==> src/rtl/disp_scan_pkg.sv <==
// Shared constants for the multiplexed display scanner: segment glyphs,
// default scan/blink rates and the converter state type.
package disp_scan_pkg;

  localparam int SCAN_DIV_DEFAULT    = 100000;
  localparam int BLINK_SLOTS_DEFAULT = 250;

  typedef logic [7:0] glyph_t;

  localparam glyph_t GLYPH_BLANK = 8'h00;
  localparam glyph_t GLYPH_MINUS = 8'h40;

  // Entry 9 listed first so that GLYPH_DIGITS[d] is the glyph for d.
  localparam logic [9:0][7:0] GLYPH_DIGITS = {
    8'h6F, 8'h7F, 8'h07, 8'h7D, 8'h6D, 8'h66, 8'h4F, 8'h5B, 8'h06, 8'h3F
  };

  typedef enum logic [1:0] {
    CONV_IDLE,
    CONV_SHIFT,
    CONV_DONE
  } conv_state_t;

  function automatic glyph_t digit_glyph(input logic [3:0] d);
    return (d <= 4'd9) ? GLYPH_DIGITS[d] : GLYPH_BLANK;
  endfunction

endpackage

==> src/rtl/disp_scan_bin2bcd.sv <==
// Sequential shift-add-3 binary to BCD converter: 12 shift cycles after
// start, then a one-cycle done with the four BCD digits held stable.
module bin2bcd
  import disp_scan_pkg::*;
(
  input  logic            clk,
  input  logic            rst,
  input  logic            start,
  input  logic [11:0]     bin_in,
  output logic            busy,
  output logic            done,
  output logic [3:0][3:0] bcd
);

  conv_state_t     state, state_nxt;
  logic [3:0]      cnt, cnt_nxt;
  logic [11:0]     sh_bin, bin_nxt;
  logic [3:0][3:0] sh_bcd, bcd_nxt, adj;
  logic [27:0]     shifted;

  always_ff @(posedge clk or negedge rst) begin
    if (!rst) begin
      state  <= CONV_IDLE;
      cnt    <= '0;
      sh_bin <= '0;
      sh_bcd <= '0;
    end else begin
      state  <= state_nxt;
      cnt    <= cnt_nxt;
      sh_bin <= bin_nxt;
      sh_bcd <= bcd_nxt;
    end
  end

  always_comb begin
    adj = sh_bcd;
    for (int i = 0; i < 4; i++) begin
      if (sh_bcd[i] >= 4'd5) adj[i] = sh_bcd[i] + 4'd3;
    end
    shifted   = {adj, sh_bin} << 1;
    state_nxt = state;
    cnt_nxt   = cnt;
    bin_nxt   = sh_bin;
    bcd_nxt   = sh_bcd;
    case (state)
      CONV_IDLE: begin
        if (start) begin
          state_nxt = CONV_SHIFT;
          cnt_nxt   = '0;
          bin_nxt   = bin_in;
          bcd_nxt   = '0;
        end
      end
      CONV_SHIFT: begin
        {bcd_nxt, bin_nxt} = shifted;
        cnt_nxt = cnt + 4'd1;
        if (cnt == 4'd11) state_nxt = CONV_DONE;
      end
      CONV_DONE: state_nxt = CONV_IDLE;
      default:   state_nxt = CONV_IDLE;
    endcase
  end

  assign busy = (state != CONV_IDLE);
  assign done = (state == CONV_DONE);
  assign bcd  = sh_bcd;

endmodule

==> src/rtl/disp_scan.sv <==
// Two-group 4-digit multiplexed LED display: signed balance on the right,
// mode number and sign on the left, with per-digit blinking.
module disp_scan
  import disp_scan_pkg::*;
#(
  parameter int SCAN_DIV    = SCAN_DIV_DEFAULT,
  parameter int BLINK_SLOTS = BLINK_SLOTS_DEFAULT
)
(
  input  logic        clk,
  input  logic        rst,
  input  logic        load,
  input  logic [10:0] value,
  input  logic [2:0]  mode_code,
  input  logic [7:0]  blink_mask,
  output logic        busy,
  output logic [3:0]  ena_l,
  output logic [3:0]  ena_r,
  output logic [7:0]  l_light,
  output logic [7:0]  r_light
);

  localparam int DW = (SCAN_DIV > 1) ? $clog2(SCAN_DIV) : 1;
  localparam int BW = (BLINK_SLOTS > 1) ? $clog2(BLINK_SLOTS) : 1;
  localparam logic [DW-1:0] DIV_LAST   = DW'(SCAN_DIV - 1);
  localparam logic [BW-1:0] BLINK_LAST = BW'(BLINK_SLOTS - 1);

  logic [11:0]     mag;
  logic            start, conv_done;
  logic [3:0][3:0] bcd;
  logic            neg_q;
  logic [2:0]      mode_q;
  glyph_t [3:0]    dig_r, dig_l;

  logic [DW-1:0]   div;
  logic            tick;
  logic [1:0]      idx, shown, slot_nxt;
  logic            active, active_nxt;
  logic            phase_on, phase_nxt;
  logic [BW-1:0]   blink_cnt;
  logic [3:0]      ena;
  glyph_t          r_nxt, l_nxt;

  // 12-bit magnitude so that -1024 converts as 1024.
  assign mag   = value[10] ? (12'd0 - {1'b1, value}) : {1'b0, value};
  assign start = load && !busy;

  bin2bcd u_conv (
    .clk    (clk),
    .rst    (rst),
    .start  (start),
    .bin_in (mag),
    .busy   (busy),
    .done   (conv_done),
    .bcd    (bcd)
  );

  always_ff @(posedge clk or negedge rst) begin
    if (!rst) begin
      neg_q  <= 1'b0;
      mode_q <= '0;
      dig_r  <= '0;
      dig_l  <= '0;
    end else begin
      if (start) begin
        neg_q  <= value[10];
        mode_q <= mode_code;
      end
      if (conv_done) begin
        dig_r[3] <= (bcd[3] == 4'd0) ? GLYPH_BLANK : digit_glyph(bcd[3]);
        dig_r[2] <= (bcd[3:2] == 8'd0) ? GLYPH_BLANK : digit_glyph(bcd[2]);
        dig_r[1] <= (bcd[3:1] == 12'd0) ? GLYPH_BLANK : digit_glyph(bcd[1]);
        dig_r[0] <= digit_glyph(bcd[0]);
        dig_l[3] <= digit_glyph({1'b0, mode_q});
        dig_l[2] <= GLYPH_BLANK;
        dig_l[1] <= GLYPH_BLANK;
        dig_l[0] <= neg_q ? GLYPH_MINUS : GLYPH_BLANK;
      end
    end
  end

  // The slot shown after a tick is the index before it advances, so the
  // first tick out of reset enables digit 0.
  always_comb begin
    tick       = (div == DIV_LAST);
    slot_nxt   = tick ? idx : shown;
    active_nxt = active | tick;
    phase_nxt  = (tick && blink_cnt == BLINK_LAST) ? ~phase_on : phase_on;
    r_nxt      = GLYPH_BLANK;
    l_nxt      = GLYPH_BLANK;
    if (active_nxt && (phase_nxt || !blink_mask[{1'b0, slot_nxt}]))
      r_nxt = dig_r[slot_nxt];
    if (active_nxt && (phase_nxt || !blink_mask[{1'b1, slot_nxt}]))
      l_nxt = dig_l[slot_nxt];
  end

  always_ff @(posedge clk or negedge rst) begin
    if (!rst) begin
      div       <= '0;
      idx       <= '0;
      shown     <= '0;
      active    <= 1'b0;
      phase_on  <= 1'b1;
      blink_cnt <= '0;
      ena       <= '0;
      r_light   <= '0;
      l_light   <= '0;
    end else begin
      div <= tick ? '0 : div + DW'(1);
      if (tick) begin
        idx       <= idx + 2'd1;
        blink_cnt <= (blink_cnt == BLINK_LAST) ? '0 : blink_cnt + BW'(1);
      end
      shown    <= slot_nxt;
      active   <= active_nxt;
      phase_on <= phase_nxt;
      ena      <= active_nxt ? (4'b0001 << slot_nxt) : 4'b0000;
      r_light  <= r_nxt;
      l_light  <= l_nxt;
    end
  end

  assign ena_l = ena;
  assign ena_r = ena;

endmodule
==> config.mk <==
export PLATFORM = ihp-sg13g2
export DESIGN_NAME = disp_scan
export DESIGN_NICKNAME = d
export VERILOG_FILES = /design/src/rtl/disp_scan_pkg.sv /design/src/rtl/disp_scan_bin2bcd.sv /design/src/rtl/disp_scan.sv
export SDC_FILE = /design/constraint.sdc
export NUM_CORES = 1
export LEC_CHECK = 0
export ABC_AREA = 1
export BUFFER_PORTS_ARGS = -buffer_cell sg13g2_buf_1
export CORE_UTILIZATION = 54
export CTS_CLUSTER_SIZE = 6
export DETAILED_ROUTE_END_ITERATION = 16
export PLACE_DENSITY = 0.84
export SYNTH_ARGS = -nofsm -noshare
export SYNTH_HDL_FRONTEND = slang
export SYNTH_SLANG_ARGS = --single-unit
export TNS_END_PERCENT = 20
==> constraint.sdc <==
create_clock -name clk -period 1.4 [get_ports clk]
set_input_delay 0.28 -clock clk [delete_from_list [all_inputs] [get_ports clk]]
set_output_delay 0.28 -clock clk [all_outputs]
set_load 0.005 [all_outputs]
# Yosys cells after proc, flatten, opt, wreduce, memory -nomap -nowiden
# Memories as Yosys holds them, arrays and structs flattened. A register that Yosys moved wholly into a read port is not among the register bits.
# Cells that the tools add are included.
# Widths: inputs -> output; s select.
# classes
n_lt_le_gt_ge,15
addsub,9
reduce_logical,18
eq_ne,7
mux,41
bitwise_logic,2
shifts,1
# op_table
cell,count
$mux 8,16
$bmux 8 s2,2
$pmux 16 s2,1
$mux 12,2
$pmux 12 s2,1
$lt 4x5->1 const B,4
$mux 4,5
$add 17x1->17 const B,1
$eq 17x17->1 const B,1
$mux 17,1
$ge 4x3->1 const B,4
$le 4x4->1 const B,4
$mux 16,1
$add 4x2->4 const B,3
$logic_not 12->1,1
$sub 1x12->12 const A,1
$add 8x1->8 const B,1
$eq 8x8->1 const B,1
$logic_not 8->1,1
$pmux 4 s2,1
$mux 7,1
$mux 2,3
$add 4x1->4 const B,1
$bmux 1 s2,2
23 further kinds,34
# word_totals
reg_bits,129
elab_cells,121
romBits,576
input_bits,25
n_memories,5
output_inout_bits,25
# memory_table
name,depth,width,read_ports,rd_ports_with_merged_regs,write_ports,line_no,rtl
(name not given),16,8,1,0,0,disp_scan_pkg.sv:25,return (d <= 4'd9) ? GLYPH_DIGITS[d] : GLYPH_BLANK;
(name not given),16,8,1,0,0,disp_scan_pkg.sv:25,
(name not given),16,8,1,0,0,disp_scan_pkg.sv:25,
(name not given),16,8,1,0,0,disp_scan_pkg.sv:25,
(name not given),8,8,1,1,0,disp_scan_pkg.sv:25,

# Longest topological paths before layout
# Gate-level depths: netlist (run 1).
# depth
ltp_word,8
ltp_mapped,14
mapped_depth_nobuf,14

# By module
# A second synthesis (run 1) with hierarchy kept.
# hier_totals
hier_cells,736
area_unflattened_um2,11096.2
# by_module_without_submodules
module,area_per_inst_um2,cells_each,n_inst,seq_area_each_um2
disp_scan,8053.9,534,1,4360.0
bin2bcd,3042.3,202,1,1665.6

# Worst setup path before layout (run 1)
# OpenSTA, ideal clock, no wires.
# synth_path
kind,register to register
start,register div[0]
end,register r_light[0]
path_stages_with_launch,15
n_path_buf,2
required_time_ns,1.274
setup_ns,0.126
path_slack_ns,-0.015
arrival_ns,1.289
period_less_slack_ns,1.415
cell_sequence,dfrbpq_1 nand2_2 nor3_2 and2_1 buf_4 nand2_2 nand2_1 nand2_1 buf_4 nor2_2 nand2_1 nand2_1 nor2_1 nor2_2 nor3_1
# synth_between
elab_chain_len,8
elab_cells_between_ends,13
cone_classes,eq/ne (1); mux (7); bitwise (1); reduce/logical (4)
# synth_lines
item,line_no,rtl
"start, declared",disp_scan.sv:35,logic [DW-1:0] div;
"start signal, assigned",disp_scan.sv:109,div <= tick ? '0 : div + DW'(1);
$eq 17x17->1 *,disp_scan.sv:85,tick = (div == DIV_LAST);
$mux 2 *,disp_scan.sv:86,slot_nxt = tick ? idx : shown;
named net slot_nxt[0],disp_scan.sv:37,"logic [1:0] idx, shown, slot_nxt;"
$bmux 1 s2,disp_scan.sv:91,"if (active_nxt && (phase_nxt || !blink_mask[{1'b0, slot_nxt}]))"
$mux 1 (implied by the code),disp_scan.sv:91,
$logic_not 1->1,disp_scan.sv:91,
$logic_or 1x1->1,disp_scan.sv:91,
$logic_and 1x1->1,disp_scan.sv:91,
$mux 8 *,disp_scan.sv:91,
named net r_nxt[0],disp_scan.sv:42,"glyph_t r_nxt, l_nxt;"
"end signal, assigned",disp_scan.sv:118,r_light <= r_nxt;
"end, declared",disp_scan.sv:20,output logic [7:0] r_light
# Mark *: on every way through the listed nets, which the timed path passes. The rest lies on a longest branch. The select of a mux whose other input is x is not followed.
# A chain may end at the register's enable or synchronous reset.

# Worst setup path after layout (run 1)
# layout_path
start,register div[2]
end,register r_light[5]
# Same word-level chain as after synthesis.

==> metrics, run 1 <==
post-synthesis xor/xnor area fraction=under 10%; Worst Skew=0.009621 ns; sequential share of power=47.3%; max cap viols=0; wire length per cell=23.66 um; Peak VDD IR=about 0.014 V; RD Place Congestion=0.4900; Sink Count=123; Syn Inst Count=733; Routed WL=between 20 and 25 mm; Longest Clk Path Bufs=3; Seq/Total Area, Yosys=54.87%; Yosys reg bits=123; post-synth cell types=30; Hold Path Origin=mode_code[1]; syn avg cell area=14.98 um2; failing checks=max-fanout violations, negative setup slack; reg2reg start=div[2]$_DFF_PN0_; H-tree depth=5; Slew headroom=87.87%; Required @ worst endpoint=1.63 ns; Slew Limit Fails=0; global-route wire length before repair=34.08 mm; largest family of logic cells by synthesized area=simple AND/OR/NAND/NOR gates; max-fanout violation count=1; Residual DRC=0; overall die height=177.6 um; Filler cells=between 800 and 900; area of the multi-input gates=4144 um2; Hold Buf Count CTS=0; IO Pins=50; crit path DAT=1.74 ns; Detailed Routing Iterations Pass 1=4; via/cell ratio=roughly 6.1; top cells by count, synth=123 x dfrbpq_1, 114 x o21ai_1, 112 x inv_1, 108 x nand2_1, 75 x nor2_1; Worst Path Max Fanout=4; Vias=5,614; CTS root buf=buf_8; synthesized area=10,980 um2; Leak=492.7 nW; core box area=19,870 um2; fmax=~0.66 GHz; P_int=10.29 mW; FF+latch area=6033 um2; outcome=finished with violations; CP startpoint kind=flop; Final Worst Setup Slack=-0.1119 ns; final instance area=13,720 um2; fin crit period=1.512 ns; complex-gate fraction of the synthesized area=14.57%; pwr dens=991.1 nW/um2; Worst-Skew Late Latency=0.36 ns; fraction of layout cells with a size suffix above 1=14.33%; dpl cell area=11,890 um2; fin crit share=108.0%; DP HPWL=14.02 mm; Comb pwr share=17.7%; clock slew at reported path FFs=0.02 ns; vias in the first global route=5,549; Sw Pwr=3.309 mW; # rows=37; Synth area leader=dfrbpq_1; mux contribution to synthesized area=0.1652%; die area=around 32,000 um2; final hold viol count=0; largest net degree at the start of global routing=17; total track usage=9.209%; share of total power in the clock network=35.1%; PortBufs=47; CP Capture Type=flop; # nets final=943; kind of critical path=flop to flop; Starting Density=55.27%; Worst setup startpoint=div[2]$_DFF_PN0_; flop-to-flop setup slack=-0.11 ns; unrepaired setup endpoints after global routing=yes; die width=177.6 um; top cells by area, synth=dfrbpq_1 55%, o21ai_1 9.4%, nand2_1 7.1%, inv_1 5.6%, nor2_1 5.0%; Antenna Cells=0; TritonCTS clock tree=done; TritonCTS Buffers=a little under 50; post-synth top area share=54.87%; Post-synth top flop=dfrbpq_1; # setup viols final=16; Syn. warnings=1; Net Sw Frac=24.34%; top-count cell post-synth=dfrbpq_1; fraction of the mapped netlist area in simple logic gates=20.68%; DR iter-0 viols=318; GRT overflow=0; TAP cells=0; Slew @ Worst Pin=between 0.3 and 0.4 ns; post-route ant nets=0; initial antenna violation count=0; Area Growth Syn to Fin=24.90%; class of the tightest hold or removal check=input port to flop; final total power=between 10 and 15 mW
-- layout by cell type (no fill, tap or decap) --
master / synthesis / routed
a21o_1: 6 / 6
a21oi_1: 34 / 33
a21oi_2: 1 / 2
a221oi_1: 1 / 1
a22oi_1: 14 / 14
and2_1: 5 / 4
and2_2: 0 / 1
and3_1: 1 / 1
buf_1: 31 / 133
buf_16: 0 / 16
buf_2: 0 / 26
buf_4: 2 / 3
buf_8: 0 / 37
dfrbpq_1: 123 / 119
dfrbpq_2: 0 / 4
inv_1: 112 / 114
inv_2: 5 / 7
inv_4: 0 / 1
mux2_1: 1 / 1
nand2_1: 108 / 102
nand2_2: 8 / 14
nand2b_1: 2 / 2
nand3_1: 23 / 23
nand3b_1: 4 / 4
nand4_1: 8 / 8
nor2_1: 75 / 69
nor2_2: 3 / 9
nor2b_1: 11 / 8
nor2b_2: 1 / 4
nor3_1: 21 / 18
nor3_2: 4 / 7
nor4_1: 3 / 2
nor4_2: 0 / 1
o21ai_1: 114 / 114
tielo: 1 / 2
xnor2_1: 5 / 5
xor2_1: 6 / 6
-- sequential cells by signal, indices dropped and copies added, names as in the netlist --
register / count
neg_q: 1
u_conv.state: 2
u_conv.cnt: 4
mode_q: 3
dig_r: 28
blink_cnt: 8
phase_on: 1
r_light: 7
u_conv.sh_bin: 12
active: 1
shown: 2
ena_l: 4
div: 17
dig_l: 8
idx: 2
u_conv.bcd: 16
l_light: 7
-- per-layer routing --
metal / share of wire [%] / vias to the layer above / track usage, % / wire, um
Metal1: - / 2833 / - / -
Metal2: 53 / 2568 / 24.13 / 11600
Metal3: 41 / 211 / 13.57 / 8890
Metal4: 5.9 / 2 / 0.3160 / 1289
Metal5: 0.041 / - / 0 / 9
-- power groups by stage --
stage | Sequential [mW] | Clock, mW | Combinational (mW)
after global routing | 6.49 | 4.98 | 2.74
final | 6.43 | 4.77 | 2.40
after global placement | 6.41 | 0 | 2.22
after CTS | 6.41 | 4.77 | 2.35
after floorplan | 6.27 | 0 | 1.80
after detailed placement | 6.44 | 0 | 2.28
-- final cells by class --
| class | instances | share of cell area, % |
|---|---|---|
| Multi-Input combinational cell | 459 | 30.21 |
| Clock buffer | 49 | 10.97 |
| Clock inverter | 5 | 0.1984 |
| Tie cell | 2 | 0.1058 |
| Inverter | 117 | 4.775 |
| Timing Repair Buffer | 166 | 9.762 |
| Sequential cell | 123 | 43.98 |
-- cell families after synthesis --
kind of cell    count (synthesis)
compound gates                170
xor+xnor                       11
buf+inv                       150
flops                         123
mux                             1
other cells                     1
simple gates                  277
-- stage by stage --
stage	TNS (ns)	hold slack, ns	std cells	setup WS, ns	util (%)
global placement	-0.004462	0.2640	848	-0.004462	59.81
CTS	-0.6797	0.06971	924	-0.1040	68.77
global route	-3.601	0.06765	921	-0.2724	69.03
detailed placement	-0.8919	0.2711	849	-0.09040	59.84
floorplan	-0.1019	0.2580	734	-0.01456	-
finish	-0.9503	0.08273	921	-0.1119	69.03
-- critical path, cell delays in order, from the launching register on --
cell	delay (ns)
dfrbpq_2	0.19
inv_2	0.04
nor3_2	0.10
buf_1	0.09
and2_2	0.13
nand2_2	0.09
nand2_2	0.04
nand2_2	0.07
inv_2	0.05
buf_4	0.09
nand2_2	0.06
inv_2	0.06
buf_2	0.08
nand2_1	0.06
o21ai_1	0.06
nor2_1	0.07
nor3_1	0.10
-- repair_timing --
| item | 4_1_cts | 5_1_grt |
|---|---|---|
| endpoints found under the setup margin | 22 | 34 |
| setup buffers | 21 | 3 |
| endpoints found under the hold margin | 0 | 0 |
| gates resized for setup | 26 | 18 |
| pin swaps | 17 | 9 |
-- worst paths after layout --
path | end | depth (start not counted)
max reg2reg | r_light[5]$_DFF_PN0_ | 16
max in group asynchronous | dig_l[30]$_DFFE_PN0P_ | 4
min | mode_q[1]$_DFFE_PN0P_ | 3
min reg2reg | l_light[4]$_DFF_PN0_ | 2
max | r_light[5]$_DFF_PN0_ | 16
min in group asynchronous | u_conv.sh_bin[5]$_DFFE_PN0P_ | 2
No activity file was read; power rests on OpenSTA's default activity.
==> run 2, diff against run 1 <==
--- a/config.mk
+++ b/config.mk
@@ -6,12 +6,13 @@
 export NUM_CORES = 1
 export LEC_CHECK = 0
 export ABC_AREA = 1
-export BUFFER_PORTS_ARGS = -buffer_cell sg13g2_buf_1
+export BUFFER_PORTS_ARGS = -buffer_cell sg13g2_buf_2
 export CORE_UTILIZATION = 54
 export CTS_CLUSTER_SIZE = 6
 export DETAILED_ROUTE_END_ITERATION = 16
 export PLACE_DENSITY = 0.84
 export SYNTH_ARGS = -nofsm -noshare
 export SYNTH_HDL_FRONTEND = slang
+export SYNTH_HIERARCHICAL = 1
 export SYNTH_SLANG_ARGS = --single-unit
 export TNS_END_PERCENT = 20
==> metrics, run 2 <==
outcome=finished with violations; failing checks=max-fanout violations, negative setup slack; smallest hold slack=0.08869 ns; Worst Reg-to-Reg Cells=17; top cells by area, synth=dfrbpq_1 54%, nand2_1 8.5%, o21ai_1 7.0%, inv_1 5.5%, nor2_1 4.0%; post-synth top area share=54.30%; Worst Path Max Fanout=7; Residual DRC=0; class of the tightest hold or removal check=input port to flop; Leak=490.9 nW; Filler cells=802; fraction of the mapped netlist area in simple logic gates=22.22%; Starting Density=55.47%; CP startpoint kind=flop; fin crit period=1.762 ns; Slew headroom=89.97%; Post-synth top flop=dfrbpq_1; CP Capture Type=flop; initial antenna violation count=0; TAP cells=0; kind of critical path=flop to flop; wire length per cell=24.64 um; flop-to-flop setup slack=-0.36 ns; Worst-Skew Late Latency=approximately 0.37 ns; post-route ant nets=0; Seq/Total Area, Yosys=around 54%; Hold Path Origin=mode_code[1]; fmax=0.5676 GHz; pwr dens=around 960 nW/um2; PortBufs=47; post-synth cell types=30; max reg flops=28; Synth area leader=dfrbpq_1; global-route wire length before repair=roughly 35 mm; Sink Count=123; max-fanout violation count=1; RR Endpoint=r_light[5]$_DFF_PN0_; largest family of logic cells by synthesized area=simple AND/OR/NAND/NOR gates; IO Pins=50; Required @ worst endpoint=1.63 ns; H-tree depth=5; Worst Skew=0.01221 ns; via/cell ratio=6.213; Area Growth Syn to Fin=27.88%; Peak VDD IR=0.01701 V; die width=178.4 um; WHS Endpoint=mode_q[1]$_DFFE_PN0P_; Slew Limit Fails=0; mux contribution to synthesized area=0.1635%; total track usage=9.462%; CTS root buf=buf_8; die area=31,810 um2; fin crit share=125.8%; Detailed Routing Iterations Pass 1=4; top cells by count, synth=130 x nand2_1, 123 x dfrbpq_1, 112 x inv_1, 86 x o21ai_1, 61 x nor2_1; Final Worst Setup Slack=-0.3618 ns; Yosys reg bits=123; max cap viols=0; post-layout util=70.93%; Syn. warnings=4; most frequent cells in the layout=122 x dfrbpq_1, 119 x nand2_1, 115 x inv_1; # setup viols final=24; Vias=5,902; Antenna Cells=0; overall die height=between 150 and 200 um; DP HPWL=13.75 mm; Longest Clk Path Bufs=3; most common cell after layout, fill and taps aside=dfrbpq_1; # nets final=972; worst hold path depth=3; crit path DAT=slightly below 2 ns; fraction of layout cells with a size suffix above 1=19.68%; complex-gate fraction of the synthesized area=12.65%; reg2reg start=div[16]$_DFF_PN0_; # rows=37; largest net degree at the start of global routing=17; TritonCTS Buffers=49; Reg with most FFs=dig_r; GRT overflow=0; TritonCTS clock tree=done; Routed WL=23.41 mm; top-count cell post-synth=nand2_1; DR iter-0 viols=about 370; RD Place Congestion=0.4786; core box area=20,010 um2; final total power=13.69 mW; Syn Inst Count=736; final hold viol count=0; synthesized area=11,100 um2; Slew @ Worst Pin=0.2514 ns; post-synthesis xor/xnor area fraction=2.878%; vias in the first global route=~5.6k; syn avg cell area=15.08 um2; clock slew at reported path FFs=~0.030 ns; unrepaired setup endpoints after global routing=yes
## run 2: changes by cell type after synthesis, moves of 5 or more
cell	before	now
nor2b_1	11	6
buf_1	31	18
xnor2_1	5	20
o21ai_1	114	86
nor3_1	21	31
nand2b_1	2	7
nand3_1	23	29
nand2_1	108	130
nor2_1	75	61
## run 2: layout make-up
| type | count | area (um2) | area share (%) |
|---|---|---|---|
| inverter | 117 | 656.8 | 4.629 |
| tie | 3 | 21.77 | 0.1534 |
| multi-input combinational | 471 | 4367 | 30.78 |
| clock inverter | 5 | 27.22 | 0.1918 |
| timing repair buffer | 182 | 1586 | 11.18 |
| sequential | 123 | 6027 | 42.48 |
| clock buffer | 49 | 1504 | 10.60 |
## run 2: worst max-delay path by stage
stage	end	startpoint	cells after the start	slack, ns
detailed placement	r_light[2]$_DFF_PN0_	div[10]$_DFF_PN0_	10	-0.14
global route	r_light[5]$_DFF_PN0_	div[16]$_DFF_PN0_	17	-0.37
floorplan	l_light[0]$_DFF_PN0_	div[0]$_DFF_PN0_	13	0.02
global placement	r_light[0]$_DFF_PN0_	div[10]$_DFF_PN0_	10	-0.07
finish	r_light[5]$_DFF_PN0_	div[16]$_DFF_PN0_	17	-0.36
CTS	r_light[1]$_DFF_PN0_	div[1]$_DFF_PN0_	14	-0.09
## run 2: repair_timing
action	in CTS	in global routing
setup buffers	18	6
endpoints found under the setup margin	20	33
hold buffers	0	0
gates resized for setup	25	32
pin swaps	11	11
## run 2: through the flow
step	cell area, um2	TNS, ns	setup WS, ns	instances
4_1_cts	14020	-1.059	-0.08780	950
6_report	14190	-5.626	-0.3618	950
2_1_floorplan	11110	0	0.02271	738
5_1_grt	14190	-7.040	-0.3683	950
3_3_place_gp	12270	-0.8437	-0.07222	878
3_5_place_dp	12270	-1.719	-0.1448	878
## run 2: kinds of logic after synthesis
group,after synthesis
and+or+nand+nor,300
xor gates and xnor gates,22
other,1
DFF,123
AOI/OAI and AO/OA,148
muxes,1
buffers and inverters,141
## run 2: report_power, final
part / switching (mW) / internal (mW)
logic: 1.52 / 0.889
clock network: 1.38 / 3.39
registers: 0.439 / 6.08
total: 3.33 / 10.4
## run 2: layer usage
metal / share of wire (%) / GRT usage, % / vias up / wire, um
Metal5: 0.038 / 0 / - / 9
Metal1: - / - / 2904 / -
Metal3: 38 / 13.18 / 342 / 8843
Metal2: 52 / 24.98 / 2652 / 12280
Metal4: 9.7 / 1.079 / 4 / 2280
## run 2: worst max-delay path: stages, from the launching register on
cell and delay (ns):
dfrbpq_1 0.19, inv_2 0.04, nor2_2 0.08, buf_1 0.08
nand3_1 0.11, nor2_1 0.10, nand3_1 0.10, buf_4 0.11
nand2_2 0.04, nand2_2 0.09, buf_2 0.11, buf_2 0.10
nand3_1 0.07, nand2_1 0.09, nor2_2 0.09, nor2b_2 0.05
buf_8 0.09, nor3_2 0.09
